[src/rtl/mips_regfile_arb_pkg.sv]
// Shared types and constants for the register-file arbiter.
package mips_regfile_arb_pkg;

  localparam int REG_ADDR_W = 5;
  localparam int DATA_W     = 32;

  // Requester indices into the two-bit request/grant vectors
  localparam int REQ_A = 0;
  localparam int REQ_B = 1;

  typedef enum logic [1:0] {
    OPEN     = 2'd0,
    LOCKED_A = 2'd1,
    LOCKED_B = 2'd2
  } lock_state_t;

endpackage

[src/rtl/mips_rr_arb2.sv]
// Two-way picker: round-robin or fixed priority to A. The pointer flips
// to the loser after every grant. An external override lets the lock
// timeout hand the next turn to the starved side.
module mips_rr_arb2
  import mips_regfile_arb_pkg::*;
#(
  parameter int FIXED_PRIO_A = 0
) (
  input  logic       clk,
  input  logic       rst,
  input  logic [1:0] req,       // already masked by eligibility
  input  logic       ptr_set,   // override the pointer this edge
  input  logic       ptr_val,   // 0 = favour A, 1 = favour B
  output logic [1:0] gnt,
  output logic       ptr
);

  // Pick at most one requester
  always_comb begin
    gnt = 2'b00;
    if (req[REQ_A] && req[REQ_B]) begin
      if (FIXED_PRIO_A != 0 || !ptr) gnt[REQ_A] = 1'b1;
      else                           gnt[REQ_B] = 1'b1;
    end else begin
      gnt = req;
    end
  end

  // Pointer update: override first, else move away from the winner
  always_ff @(posedge clk or posedge rst) begin
    if (rst)               ptr <= 1'b0;
    else if (ptr_set)      ptr <= ptr_val;
    else if (gnt[REQ_A])   ptr <= 1'b1;
    else if (gnt[REQ_B])   ptr <= 1'b0;
  end

endmodule

[src/rtl/mips_regfile_arbiter.sv]
// Serialises requester A (datapath) and B (debug/loader) onto the single
// port of the register file: one two-register read or one write per
// cycle, with exclusive locking and a starvation timeout.
module mips_regfile_arbiter
  import mips_regfile_arb_pkg::*;
#(
  parameter int MAX_LOCK         = 64,
  parameter int FIXED_PRIO_A     = 0,
  parameter int ZERO_REG_PROTECT = 1
) (
  input  logic        clk,
  input  logic        rst,
  input  logic        a_req,
  input  logic        b_req,
  input  logic        a_we,
  input  logic        b_we,
  input  logic        a_lock,
  input  logic        b_lock,
  input  logic [4:0]  a_rs,
  input  logic [4:0]  a_rt,
  input  logic [4:0]  b_rs,
  input  logic [4:0]  b_rt,
  input  logic [4:0]  a_rd,
  input  logic [4:0]  b_rd,
  input  logic [31:0] a_wdata,
  input  logic [31:0] b_wdata,
  output logic        a_gnt,
  output logic        b_gnt,
  output logic        a_rvalid,
  output logic        b_rvalid,
  output logic [31:0] a_rdata1,
  output logic [31:0] a_rdata2,
  output logic [31:0] b_rdata1,
  output logic [31:0] b_rdata2,
  output logic [4:0]  rf_read_reg_1,
  output logic [4:0]  rf_read_reg_2,
  output logic [4:0]  rf_write_reg,
  output logic [31:0] rf_write_data,
  output logic        rf_reg_write,
  input  logic [31:0] rf_read_data_1,
  input  logic [31:0] rf_read_data_2,
  output logic        lock_timeout
);

  localparam int TW = (MAX_LOCK > 2) ? $clog2(MAX_LOCK) : 1;
  localparam logic [TW-1:0] TMAX = TW'(MAX_LOCK - 1);

  lock_state_t state, state_nx;
  logic [TW-1:0] timer, timer_nx;
  logic blk_a, blk_a_nx, blk_b, blk_b_nx;
  logic timeout_nx;
  logic ptr_set, ptr_val, ptr;
  logic elig_a, elig_b;
  logic [1:0] req_v, gnt;

  // Granted request fields
  logic                  sel_we;
  logic [REG_ADDR_W-1:0] sel_rs, sel_rt, sel_rd;
  logic [DATA_W-1:0]     sel_wdata;

  assign elig_a = (state != LOCKED_B);
  assign elig_b = (state != LOCKED_A);
  assign req_v  = {b_req & elig_b, a_req & elig_a};

  mips_rr_arb2 #(.FIXED_PRIO_A(FIXED_PRIO_A)) u_arb (
    .clk     (clk),
    .rst     (rst),
    .req     (req_v),
    .ptr_set (ptr_set),
    .ptr_val (ptr_val),
    .gnt     (gnt),
    .ptr     (ptr)
  );

  assign a_gnt = gnt[REQ_A];
  assign b_gnt = gnt[REQ_B];

  // Mux the winner's operation fields
  always_comb begin
    sel_we    = a_we;
    sel_rs    = a_rs;
    sel_rt    = a_rt;
    sel_rd    = a_rd;
    sel_wdata = a_wdata;
    if (b_gnt) begin
      sel_we    = b_we;
      sel_rs    = b_rs;
      sel_rt    = b_rt;
      sel_rd    = b_rd;
      sel_wdata = b_wdata;
    end
  end

  // Drive the register file; idle port shows zeros. A write to r0 is
  // still granted but never reaches the file when protection is on.
  always_comb begin
    rf_read_reg_1 = '0;
    rf_read_reg_2 = '0;
    rf_write_reg  = '0;
    rf_write_data = '0;
    rf_reg_write  = 1'b0;
    if (a_gnt || b_gnt) begin
      if (sel_we) begin
        rf_write_reg  = sel_rd;
        rf_write_data = sel_wdata;
        rf_reg_write  = !((ZERO_REG_PROTECT != 0) && (sel_rd == '0));
      end else begin
        rf_read_reg_1 = sel_rs;
        rf_read_reg_2 = sel_rt;
      end
    end
  end

  // Lock FSM next state, timer, block flags and timeout pointer override
  always_comb begin
    state_nx   = state;
    timer_nx   = timer;
    timeout_nx = 1'b0;
    ptr_set    = 1'b0;
    ptr_val    = 1'b0;
    // a block flag only survives while its owner keeps lock asserted
    blk_a_nx   = blk_a & a_lock;
    blk_b_nx   = blk_b & b_lock;
    case (state)
      OPEN: begin
        timer_nx = '0;
        if (a_gnt && a_lock && !blk_a)      state_nx = LOCKED_A;
        else if (b_gnt && b_lock && !blk_b) state_nx = LOCKED_B;
      end
      LOCKED_A: begin
        if (!a_lock) begin
          state_nx = OPEN;
          timer_nx = '0;
        end else if (timer == TMAX) begin
          state_nx   = OPEN;
          timer_nx   = '0;
          timeout_nx = 1'b1;
          blk_a_nx   = 1'b1;
          ptr_set    = 1'b1;
          ptr_val    = 1'(REQ_B);
        end else begin
          timer_nx = timer + 1'b1;
        end
      end
      LOCKED_B: begin
        if (!b_lock) begin
          state_nx = OPEN;
          timer_nx = '0;
        end else if (timer == TMAX) begin
          state_nx   = OPEN;
          timer_nx   = '0;
          timeout_nx = 1'b1;
          blk_b_nx   = 1'b1;
          ptr_set    = 1'b1;
          ptr_val    = 1'(REQ_A);
        end else begin
          timer_nx = timer + 1'b1;
        end
      end
      default: begin
        state_nx = OPEN;
        timer_nx = '0;
      end
    endcase
  end

  // Lock FSM state register
  always_ff @(posedge clk or posedge rst) begin
    if (rst) begin
      state        <= OPEN;
      timer        <= '0;
      blk_a        <= 1'b0;
      blk_b        <= 1'b0;
      lock_timeout <= 1'b0;
    end else begin
      state        <= state_nx;
      timer        <= timer_nx;
      blk_a        <= blk_a_nx;
      blk_b        <= blk_b_nx;
      lock_timeout <= timeout_nx;
    end
  end

  // Read response flags: the file registers read data, so the owner
  // sees it exactly one cycle after the grant
  always_ff @(posedge clk or posedge rst) begin
    if (rst) begin
      a_rvalid <= 1'b0;
      b_rvalid <= 1'b0;
    end else begin
      a_rvalid <= a_gnt & ~a_we;
      b_rvalid <= b_gnt & ~b_we;
    end
  end

  assign a_rdata1 = a_rvalid ? rf_read_data_1 : '0;
  assign a_rdata2 = a_rvalid ? rf_read_data_2 : '0;
  assign b_rdata1 = b_rvalid ? rf_read_data_1 : '0;
  assign b_rdata2 = b_rvalid ? rf_read_data_2 : '0;

endmodule

[config.mk]
export PLATFORM = ihp-sg13g2
export DESIGN_NAME = mips_regfile_arbiter
export DESIGN_NICKNAME = d
export VERILOG_FILES = /design/src/rtl/mips_regfile_arb_pkg.sv /design/src/rtl/mips_rr_arb2.sv /design/src/rtl/mips_regfile_arbiter.sv
export SDC_FILE = /design/constraint.sdc
export NUM_CORES = 1
export LEC_CHECK = 0
export BUFFER_PORTS_ARGS = -buffer_cell sg13g2_buf_1
export CAP_MARGIN = 10
export CORE_MARGIN = 30
export CORE_UTILIZATION = 30
export DETAILED_ROUTE_END_ITERATION = 12
export PLACE_DENSITY = 0.67
export REMOVE_ABC_BUFFERS = 1
export SYNTH_ARGS = -nofsm -noshare
export SYNTH_HDL_FRONTEND = slang
export SYNTH_SLANG_ARGS = --single-unit
[constraint.sdc]
create_clock -name clk -period 3.2 [get_ports clk]
set_clock_uncertainty 0.05 [all_clocks]
set_input_delay 0.32 -clock clk [delete_from_list [all_inputs] [get_ports clk]]
set_output_delay 0.32 -clock clk [all_outputs]
set_load 0.01 [all_outputs]
### Word-level counts from Yosys, hierarchy flattened

Cells that the tools add are included.

| storage, ports and cells | value |
|---|---|
| flip-flop bits (word level) | 14 |
| input bits | 166 |
| output and inout port bits | 181 |
| logic and storage cells | 81 |

| operators by class | value |
|---|---|
| add/sub/neg operators | 1 |
| equal/unequal tests | 6 |
| multiplexer cells | 46 |
| bitwise logic cells | 8 |
| reductions and logical operators | 12 |

Operators by type and width:

| operator | count |
|---|---|
| two-way mux 32 bit | 7 |
| two-way mux 5 bit | 9 |
| two-way mux 1 bit | 18 |
| two-way mux 6 bit | 3 |
| two-way mux 2 bit | 6 |
| case mux 6 bit (2 select lines) | 1 |
| adder 6 x 1 -> 6 bit, second input constant | 1 |
| bitwise AND 1 bit | 6 |
| == test 6 bit, second input constant | 1 |
| case mux 2 bit (3 select lines) | 1 |
| logical AND 1 bit | 5 |
| logical NOT 5 bit | 1 |
| logical NOT 1 bit | 3 |
| inequality test 3 bit, second input constant | 1 |
| nonzero test 3 bit | 1 |
| == test 2 x 1 -> 1 bit, second input constant | 1 |
| == test 2 bit, second input constant | 1 |
| logical NOT 2 bit | 1 |
| inequality test 2 x 1 -> 1 bit, second input constant | 1 |
| inequality test 2 bit, second input constant | 1 |
| inverter 1 bit | 2 |
| case mux 1 bit (2 select lines) | 1 |
| logical OR 1 bit | 1 |

### Depth between registers and ports, before layout

Gate-level depths: netlist of the first run.

| depth | value |
|---|---|
| depth in word-level cells | 9 |
| depth in mapped cells | 8 |
| gate-level depth less buffers | 4 |

### Modules after synthesis

From an unflattened synthesis of the first run, not the netlist that was laid out.

| second synthesis, totals | value |
|---|---|
| cell total of the unflattened synthesis | 374 |
| area, all modules | 3928.1 um^2 |

Modules (own cells, without submodules):

| module | instances | cells each | area each (um^2) | sequential area each (um^2) |
|---|---|---|---|---|
| mips_regfile_arbiter | 1 | 365 | 3810.2 | 636.9 |
| mips_rr_arb2 | 1 | 9 | 117.9 | 49.0 |

### Worst setup path before layout of the first run

Ideal clock, no wire load.

| path | value |
|---|---|
| kind | input port to output port |
| start | in b_req |
| end | out rf_read_reg_1[0] |
| data arrival time | 0.934 ns |
| data required time | 2.830 ns |
| slack | 1.896 ns |
| stages on the path | 7 |
| buffers on the path | 3 |
| cells stage by stage | buf_4 > inv_2 > o21ai_1 > nand2_2 > buf_4 > buf_4 > a21oi_1 |

| on the way | value |
|---|---|
| word-level cells in the longest chain between the ends | 6 |
| elaborated cells between the ends (all ways) | 8 |
| those cells by class | mux (5); bitwise (1); reduce/logical (2) |

Ends and longest elaborated chain:

| item | RTL line | text |
|---|---|---|
| from (decl) | mips_regfile_arbiter.sv:14 | `input logic b_req,` |
| bitwise AND 1 bit (*) | mips_regfile_arbiter.sv:63 | `assign req_v = {b_req & elig_b, a_req & elig_a};` |
| logical AND 1 bit | mips_rr_arb2.sv:21 | `if (req[REQ_A] && req[REQ_B]) begin` |
| two-way mux 2 bit (*) | mips_rr_arb2.sv:21 |  |
| two-way mux 5 bit or two-way mux 1 bit (tied branches) | mips_regfile_arbiter.sv:85 | `if (b_gnt) begin` |
| two-way mux 5 bit | mips_regfile_arbiter.sv:103 | `if (sel_we) begin` |
| two-way mux 5 bit (*) | mips_regfile_arbiter.sv:102 | `if (a_gnt \|\| b_gnt) begin` |
| to (decl) | mips_regfile_arbiter.sv:35 | `output logic [4:0] rf_read_reg_1,` |

Mark *: on every way between the ends. The rest lies on a longest branch, timed or not.

### Final worst setup path of the first run

| path | value |
|---|---|
| start | in b_req |
| end | out rf_write_reg[2] |

| on the way | value |
|---|---|
| word-level cells in the longest chain between the ends | 6 |
| elaborated cells between the ends (all ways) | 8 |
| those cells by class | mux (5); bitwise (1); reduce/logical (2) |

Ends and longest elaborated chain:

| item | RTL line | text |
|---|---|---|
| bitwise AND 1 bit (*) | mips_regfile_arbiter.sv:63 |  |
| logical AND 1 bit | mips_rr_arb2.sv:21 |  |
| two-way mux 2 bit (*) | mips_rr_arb2.sv:21 |  |
| two-way mux 5 bit or two-way mux 1 bit (tied branches) | mips_regfile_arbiter.sv:85 |  |
| two-way mux 5 bit | mips_regfile_arbiter.sv:103 |  |
| two-way mux 5 bit (*) | mips_regfile_arbiter.sv:102 |  |
| to (decl) | mips_regfile_arbiter.sv:37 | `output logic [4:0] rf_write_reg,` |

Marked as above.

==> flow_summary.json, run 1 <==
{
  "synth-seq-cells": 14,
  "crit_fanout": 8,
  "most-common-layout-cells": "sg13g2_buf_1, sg13g2_and2_1, sg13g2_a21oi_1, sg13g2_o21ai_1, sg13g2_nand4_1",
  "globalRouteOverflowTotal": 0,
  "maxCapViolCount": 0,
  "post-cts-setup-buffers": 0,
  "crit_path_kind": "in -> out",
  "detail_route.wirelength_um": 25900,
  "multi_input_gate_area_in_the_final_layout_um2": 3560,
  "synthesis.area_um2": 4960,
  "place_congestion": 0.676,
  "initial_core_util_pct": 31.0,
  "final_util_pct": 45.9,
  "p_leak_nw": 558,
  "cp-end-kind": "primary output",
  "slowest_delay_ns": 0.21,
  "hold_viol_final": 0,
  "mostFrequentLayoutCell": "sg13g2_buf_1",
  "groute.usage.overall_pct": 9.18,
  "final.setup.worst_slack_ns": 1.15,
  "post_route_cells_drive_above_1_share_pct": 0.983,
  "worst_ep_arrival_time_ns": 1.68,
  "place.detailed.hpwl_um": 23700,
  "tns_ns": 0,
  "pin_count_of_the_biggest_net_entering_global_routing": 9,
  "antenna_violations_before_repair": 0,
  "result_of_the_run": "completed",
  "required_time_at_the_worst_slack_endpoint_ns": 2.83,
  "min_period_over_period_pct": 64.0,
  "path_common_cell": "sg13g2_buf_1",
  "route.vias.total": 4471,
  "port-buffer-count": 346,
  "insertion_delay_ns": 0.17,
  "first_pass_iters": 4,
  "root_buffer": "sg13g2_buf_4",
  "clkSlewWorstSetupHoldPaths_ns": 0.05,
  "final_cells": 814,
  "powerDensity_nw_per_um2": 128,
  "cts_htree_levels": 1,
  "synth-seq-area-share_pct": 13.8,
  "hold_path.class": "reg -> reg",
  "floorplan.io_pins": 347,
  "cts_tree": "built",
  "cts.repair.resized": 0,
  "drv_fanout": 0,
  "number_of_well_taps": 0,
  "die-area_um2": 35500,
  "fp.dieW_um": 189,
  "syn_avg_cell_area_um2": 11.0,
  "post-route-drc-count": 0,
  "critical_path.slowest_cell": "sg13g2_buf_1",
  "clkSinkCount": 14,
  "routedWlPerCell_um": 31.8,
  "final_antenna_net_count": 0,
  "cp_cell_sequence": "buf_1 > inv_2 > buf_1 > buf_1 > buf_1 > buf_1 > o21ai_1 > a21oi_1 > buf_1",
  "detail_route.vias_per_cell": 5.49,
  "max-vdd-ir-drop_mv": 2.27,
  "die_height_um": 189,
  "global_route_wire_length_before_repair_um": 35700,
  "rsz0062_at_grt": "false",
  "cts-root-to-sink-buffers": 2,
  "tritoncts_buffer_count": 3,
  "fp.coreArea_um2": 16000,
  "insertedDiodeCount": 0,
  "grt_pass1_vias": 4332,
  "timing_worst_slew_pin_value_ns": 0.229,
  "layout.area.seq_um2": 686,
  "startpoint_type": "input port",
  "ys_warn_count": 1,
  "post_synth_inst_count": 451,
  "nets": 982,
  "period_needed_ns": 2.05,
  "nFillCells": 1084,
  "synthToLayoutAreaGrowth_pct": 48.1,
  "fmax_mhz": 489,
  "timing.max_slew.rel_slack_pct": 90.9,
  "drt_first_iter_violations": 305,
  "row_count": 33,
  "yosys.cell_types.count": 31,
  "cts_hold_buffers": 0,
  "setup_violations": 0,
  "dp.cells": 811,
  "place_ws_ns": 1.20,
  "drv_slew": 0
}
critical path, delay by kind of cell:
kind                   cells  cell delay (ns)
buffers and inverters      7             1.14
AOI/OAI and AO/OA          2             0.21
flip-flops by register name (all words and copies together), names as in the netlist:
signal / flops
u_arb.ptr: 1
blk_a: 1
blk_b: 1
lock_timeout: 1
b_rvalid: 1
timer: 6
state: 2
a_rvalid: 1
final timing paths:
check / start / endpoint / slack (ns) / cells after the start
setup / recovery: b_req / rf_write_reg[2] / 1.15 / 9
hold / removal: blk_a / blk_a / 0.24 / 2
setup reg to reg: state[0] / u_arb.ptr / 2.12 / 5
hold reg to reg: blk_a / blk_a / 0.24 / 2
max in group asynchronous: rst / a_rvalid / 2.37 / 3
min in group asynchronous: rst / u_arb.ptr / 0.43 / 2
cells in the mapped netlist:
library cell	n	area [um^2]
sg13g2_inv_1	3	16.3
sg13g2_mux2_1	1	18.1
sg13g2_inv_2	1	7.26
sg13g2_nand3_1	2	18.1
sg13g2_and2_1	166	1510
sg13g2_nor3_1	2	18.1
sg13g2_o21ai_1	50	454
sg13g2_xnor2_1	2	29.0
sg13g2_nand2_1	7	50.8
sg13g2_nor4_1	1	10.9
sg13g2_a21o_2	1	14.5
sg13g2_a21o_1	1	12.7
sg13g2_and4_1	1	14.5
sg13g2_or4_1	3	43.5
sg13g2_buf_8	5	118
sg13g2_nand2_2	1	10.9
sg13g2_dfrbpq_1	14	686
sg13g2_xor2_1	3	43.5
sg13g2_a22oi_1	1	10.8
sg13g2_buf_16	3	136
sg13g2_nand2b_1	6	54.4
sg13g2_nand4_1	48	523
sg13g2_nor2b_1	12	109
sg13g2_nor2_1	9	65.3
sg13g2_buf_1	33	240
sg13g2_buf_2	7	63.5
sg13g2_nand3b_1	2	25.4
sg13g2_a21oi_1	54	490
sg13g2_nor2b_2	2	25.4
sg13g2_buf_4	9	131
sg13g2_and3_1	1	12.7
layout make-up:
class / instances / area share, %
inverter: 4 / 0.321
sequential: 14 / 9.34
clock buffer: 3 / 0.593
timing repair buffer: 417 / 41.2
multi-input combinational: 376 / 48.5
power breakdown:
part / switching, W / internal [W]
clock network: 0.0000320 / 0.0000345
registers: 0.00000922 / 0.000258
logic: 0.000376 / 0.000229
total: 0.000417 / 0.000522
layer usage:
| layer | vias up | wire (um) | GRT usage, % | share of wire [%] |
|---|---|---|---|---|
| Metal1 | 2262 | - | - | - |
| Metal2 | 2080 | 9590 | 16.9 | 37 |
| Metal3 | 125 | 15700 | 19.3 | 61 |
| Metal4 | 4 | 555 | 0.0370 | 2.1 |
| Metal5 | - | 55 | 0 | 0.21 |
cell families (layout without fill, tap and decap cells):
| family | Yosys count | in the layout | share of synthesized area [%] |
|---|---|---|---|
| AOI/OAI and AO/OA | 107 | 107 | 19.8 |
| xor gates and xnor gates | 5 | 5 | 1.46 |
| buffers and inverters | 61 | 424 | 14.3 |
| DFF | 14 | 14 | 13.8 |
| muxes | 1 | 1 | 0.366 |
| and+or+nand+nor | 263 | 263 | 50.2 |
per-stage QoR:
stage / hold slack (ns) / power, W / cell area (um^2)
global route: 0.269 / 0.00100 / 7340
floorplan: 0.210 / 0.000568 / 4270
finish: 0.237 / 0.000939 / 7340
global placement: 0.228 / 0.000871 / 7300
detailed placement: 0.227 / 0.000869 / 7300
CTS: 0.240 / 0.000936 / 7340
Note: power is estimated with default switching activity, not from simulation.
==> run 2, diff against run 1 <==
- clock period: 3.2 -> 1.9 ns (I/O delays scaled with it)
==> flow_summary.json, run 2 (synthesis gave the netlist of run 1 again) <==
{
  "result_of_the_run": "completed",
  "antenna_violations_before_repair": 0,
  "grt_most_used_layer": "Metal3",
  "tritoncts_buffer_count": 3,
  "fmax_mhz": 601,
  "r2r_setup_slack_ns": 0.84,
  "rsz0062_at_grt": "false",
  "clkSinkCount": 14,
  "period_needed_ns": 1.66,
  "fp.coreArea_um2": 16000,
  "nFillCells": 1072,
  "cts_hold_buffers": 0,
  "detail_route.wirelength_um": 25600,
  "row_count": 33,
  "globalRouteOverflowTotal": 0,
  "timing.max_slew.rel_slack_pct": 90.1,
  "die-area_um2": 35500,
  "cts_tree": "built",
  "root_buffer": "sg13g2_buf_4",
  "insertedDiodeCount": 0,
  "crit_fanout": 8,
  "post_route_cells_drive_above_1_share_pct": 1.47,
  "hold_slack_ns": 0.144,
  "most-common-layout-cells": "sg13g2_buf_1, sg13g2_and2_1, sg13g2_a21oi_1, sg13g2_o21ai_1, sg13g2_nand4_1",
  "worstRegToRegCells": 5,
  "pin_count_of_the_biggest_net_entering_global_routing": 9,
  "hold_path.class": "in -> reg",
  "power_report.internal_total_w": 0.000897,
  "largestRegisters": "timer x6, state x2",
  "port-buffer-count": 346,
  "cts-root-to-sink-buffers": 2,
  "worst_ep_arrival_time_ns": 1.42,
  "post-route-drc-count": 0,
  "cp_cell_sequence": "buf_1 > nor2b_2 > o21ai_1 > nand2_2 > buf_2 > buf_1 > a21oi_1 > buf_1",
  "critical_path_cell_count": 8,
  "largest_register_ff_count": 6,
  "global_route_wire_length_before_repair_um": 35200,
  "crit_path_kind": "reg -> out",
  "globalRoutemetal4Util_pct": 0,
  "drt_first_iter_violations": 254,
  "cts.repair.resized": 0,
  "share_seq_of_total_power_pct": 28.3,
  "insertion_delay_ns": 0.17,
  "synthToLayoutAreaGrowth_pct": 49.2,
  "route.vias.total": 4311,
  "timing.rr.end": "u_arb.ptr",
  "rr_startpoint": "state[0]",
  "final_cells": 819,
  "die_height_um": 189,
  "critical_path.n_buffers_inverters": 4,
  "cp-end-kind": "primary output",
  "slowest_delay_ns": 0.21,
  "layout.area.seq_um2": 686,
  "drv_fanout": 0,
  "routedWlPerCell_um": 31.3,
  "groute.layer.metal3.usage_pct": 19.3,
  "drv_slew": 0,
  "first_pass_iters": 4,
  "cp_top_family": "buffers and inverters",
  "required_time_at_the_worst_slack_endpoint_ns": 1.66,
  "clkSlewWorstSetupHoldPaths_ns": 0.05,
  "grt_pass1_vias": 4232,
  "mostFrequentLayoutCell": "sg13g2_buf_1",
  "place.detailed.hpwl_um": 23700,
  "power.combinational.fraction_pct": 64.7,
  "maxCapViolCount": 0,
  "p_leak_nw": 559,
  "powerDensity_nw_per_um2": 216,
  "post-cts-setup-buffers": 0,
  "floorplan.io_pins": 347,
  "fp.dieW_um": 189,
  "tns_ns": 0,
  "startpoint_type": "flip-flop",
  "largest-register": "timer",
  "grt.metal2_usage_pct": 16.5,
  "critical_path.slowest_cell": "sg13g2_dfrbpq_1",
  "clock_power_share_pct": 7.1,
  "cp-startpoint": "state[0]",
  "dp.cells": 816,
  "place_congestion": 0.673,
  "min_period_over_period_pct": 87.5,
  "initial_core_util_pct": 31.0,
  "groute.usage.overall_pct": 9.08,
  "setup_violations": 0,
  "path_common_cell": "sg13g2_buf_1",
  "netSwitchingFraction_pct": 43.9,
  "setup.worst_path.end": "rf_write_reg[4]",
  "number_of_well_taps": 0,
  "timing_worst_slew_pin_value_ns": 0.249,
  "detail_route.vias_per_cell": 5.26,
  "cts_htree_levels": 1,
  "hold_viol_final": 0,
  "multi_input_gate_area_in_the_final_layout_um2": 3560,
  "total_switching_power_w": 0.000703,
  "nets": 987,
  "final_antenna_net_count": 0,
  "max-vdd-ir-drop_mv": 7.06
}
==> run 2: cell type report <==
class | count | area share (%)
inverter | 4 | 0.319
multi-input combinational | 376 | 48.1
sequential | 14 | 9.27
clock buffer | 3 | 0.589
timing repair buffer | 422 | 41.7
==> run 2: power groups by stage <==
stage / logic (W) / registers (W) / clock network (W)
4_1_cts: 0.00103 / 0.000453 / 0.000117
6_report: 0.00103 / 0.000452 / 0.000113
3_3_place_gp: 0.00103 / 0.000457 / 0
5_1_grt: 0.00113 / 0.000455 / 0.000128
3_5_place_dp: 0.00102 / 0.000457 / 0
2_1_floorplan: 0.000471 / 0.000486 / 0
==> run 2: per-layer routing <==
layer   vias to the layer above  routed length, um
Metal1                     2277                  -
Metal2                     1943               9580
Metal3                       91              15700
Metal4                        0                364
Metal5                        -                  0
==> run 2: per-stage QoR <==
| stage | utilization [%] | power, W | worst slack, ns | cell area (um^2) |
|---|---|---|---|---|
| floorplan | - | 0.000957 | -0.0304 | 4270 |
| global placement | 46.0 | 0.00148 | 0.455 | 7350 |
| detailed placement | 46.0 | 0.00148 | 0.453 | 7350 |
| CTS | 46.3 | 0.00159 | 0.240 | 7400 |
| global route | 46.3 | 0.00171 | 0.0674 | 7400 |
| finish | 46.3 | 0.00160 | 0.237 | 7400 |
==> run 2: worst min path at each step <==
stage	start	endpoint	slack [ns]	cells past startpoint
2_1_floorplan	a_we	a_rvalid	0.20	1
3_3_place_gp	blk_b	blk_b	0.23	2
3_5_place_dp	blk_b	blk_b	0.23	2
4_1_cts	a_lock	state[0]	0.14	3
5_1_grt	a_lock	blk_a	0.14	2
6_report	a_lock	state[0]	0.14	3
==> run 2: worst reg2reg max path, stage by stage, from the launching register on <==
cell	delay, ns
sg13g2_dfrbpq_1	0.22
sg13g2_buf_1	0.14
sg13g2_nor2b_2	0.15
sg13g2_o21ai_1	0.10
sg13g2_a22oi_1	0.11
sg13g2_mux2_1	0.18
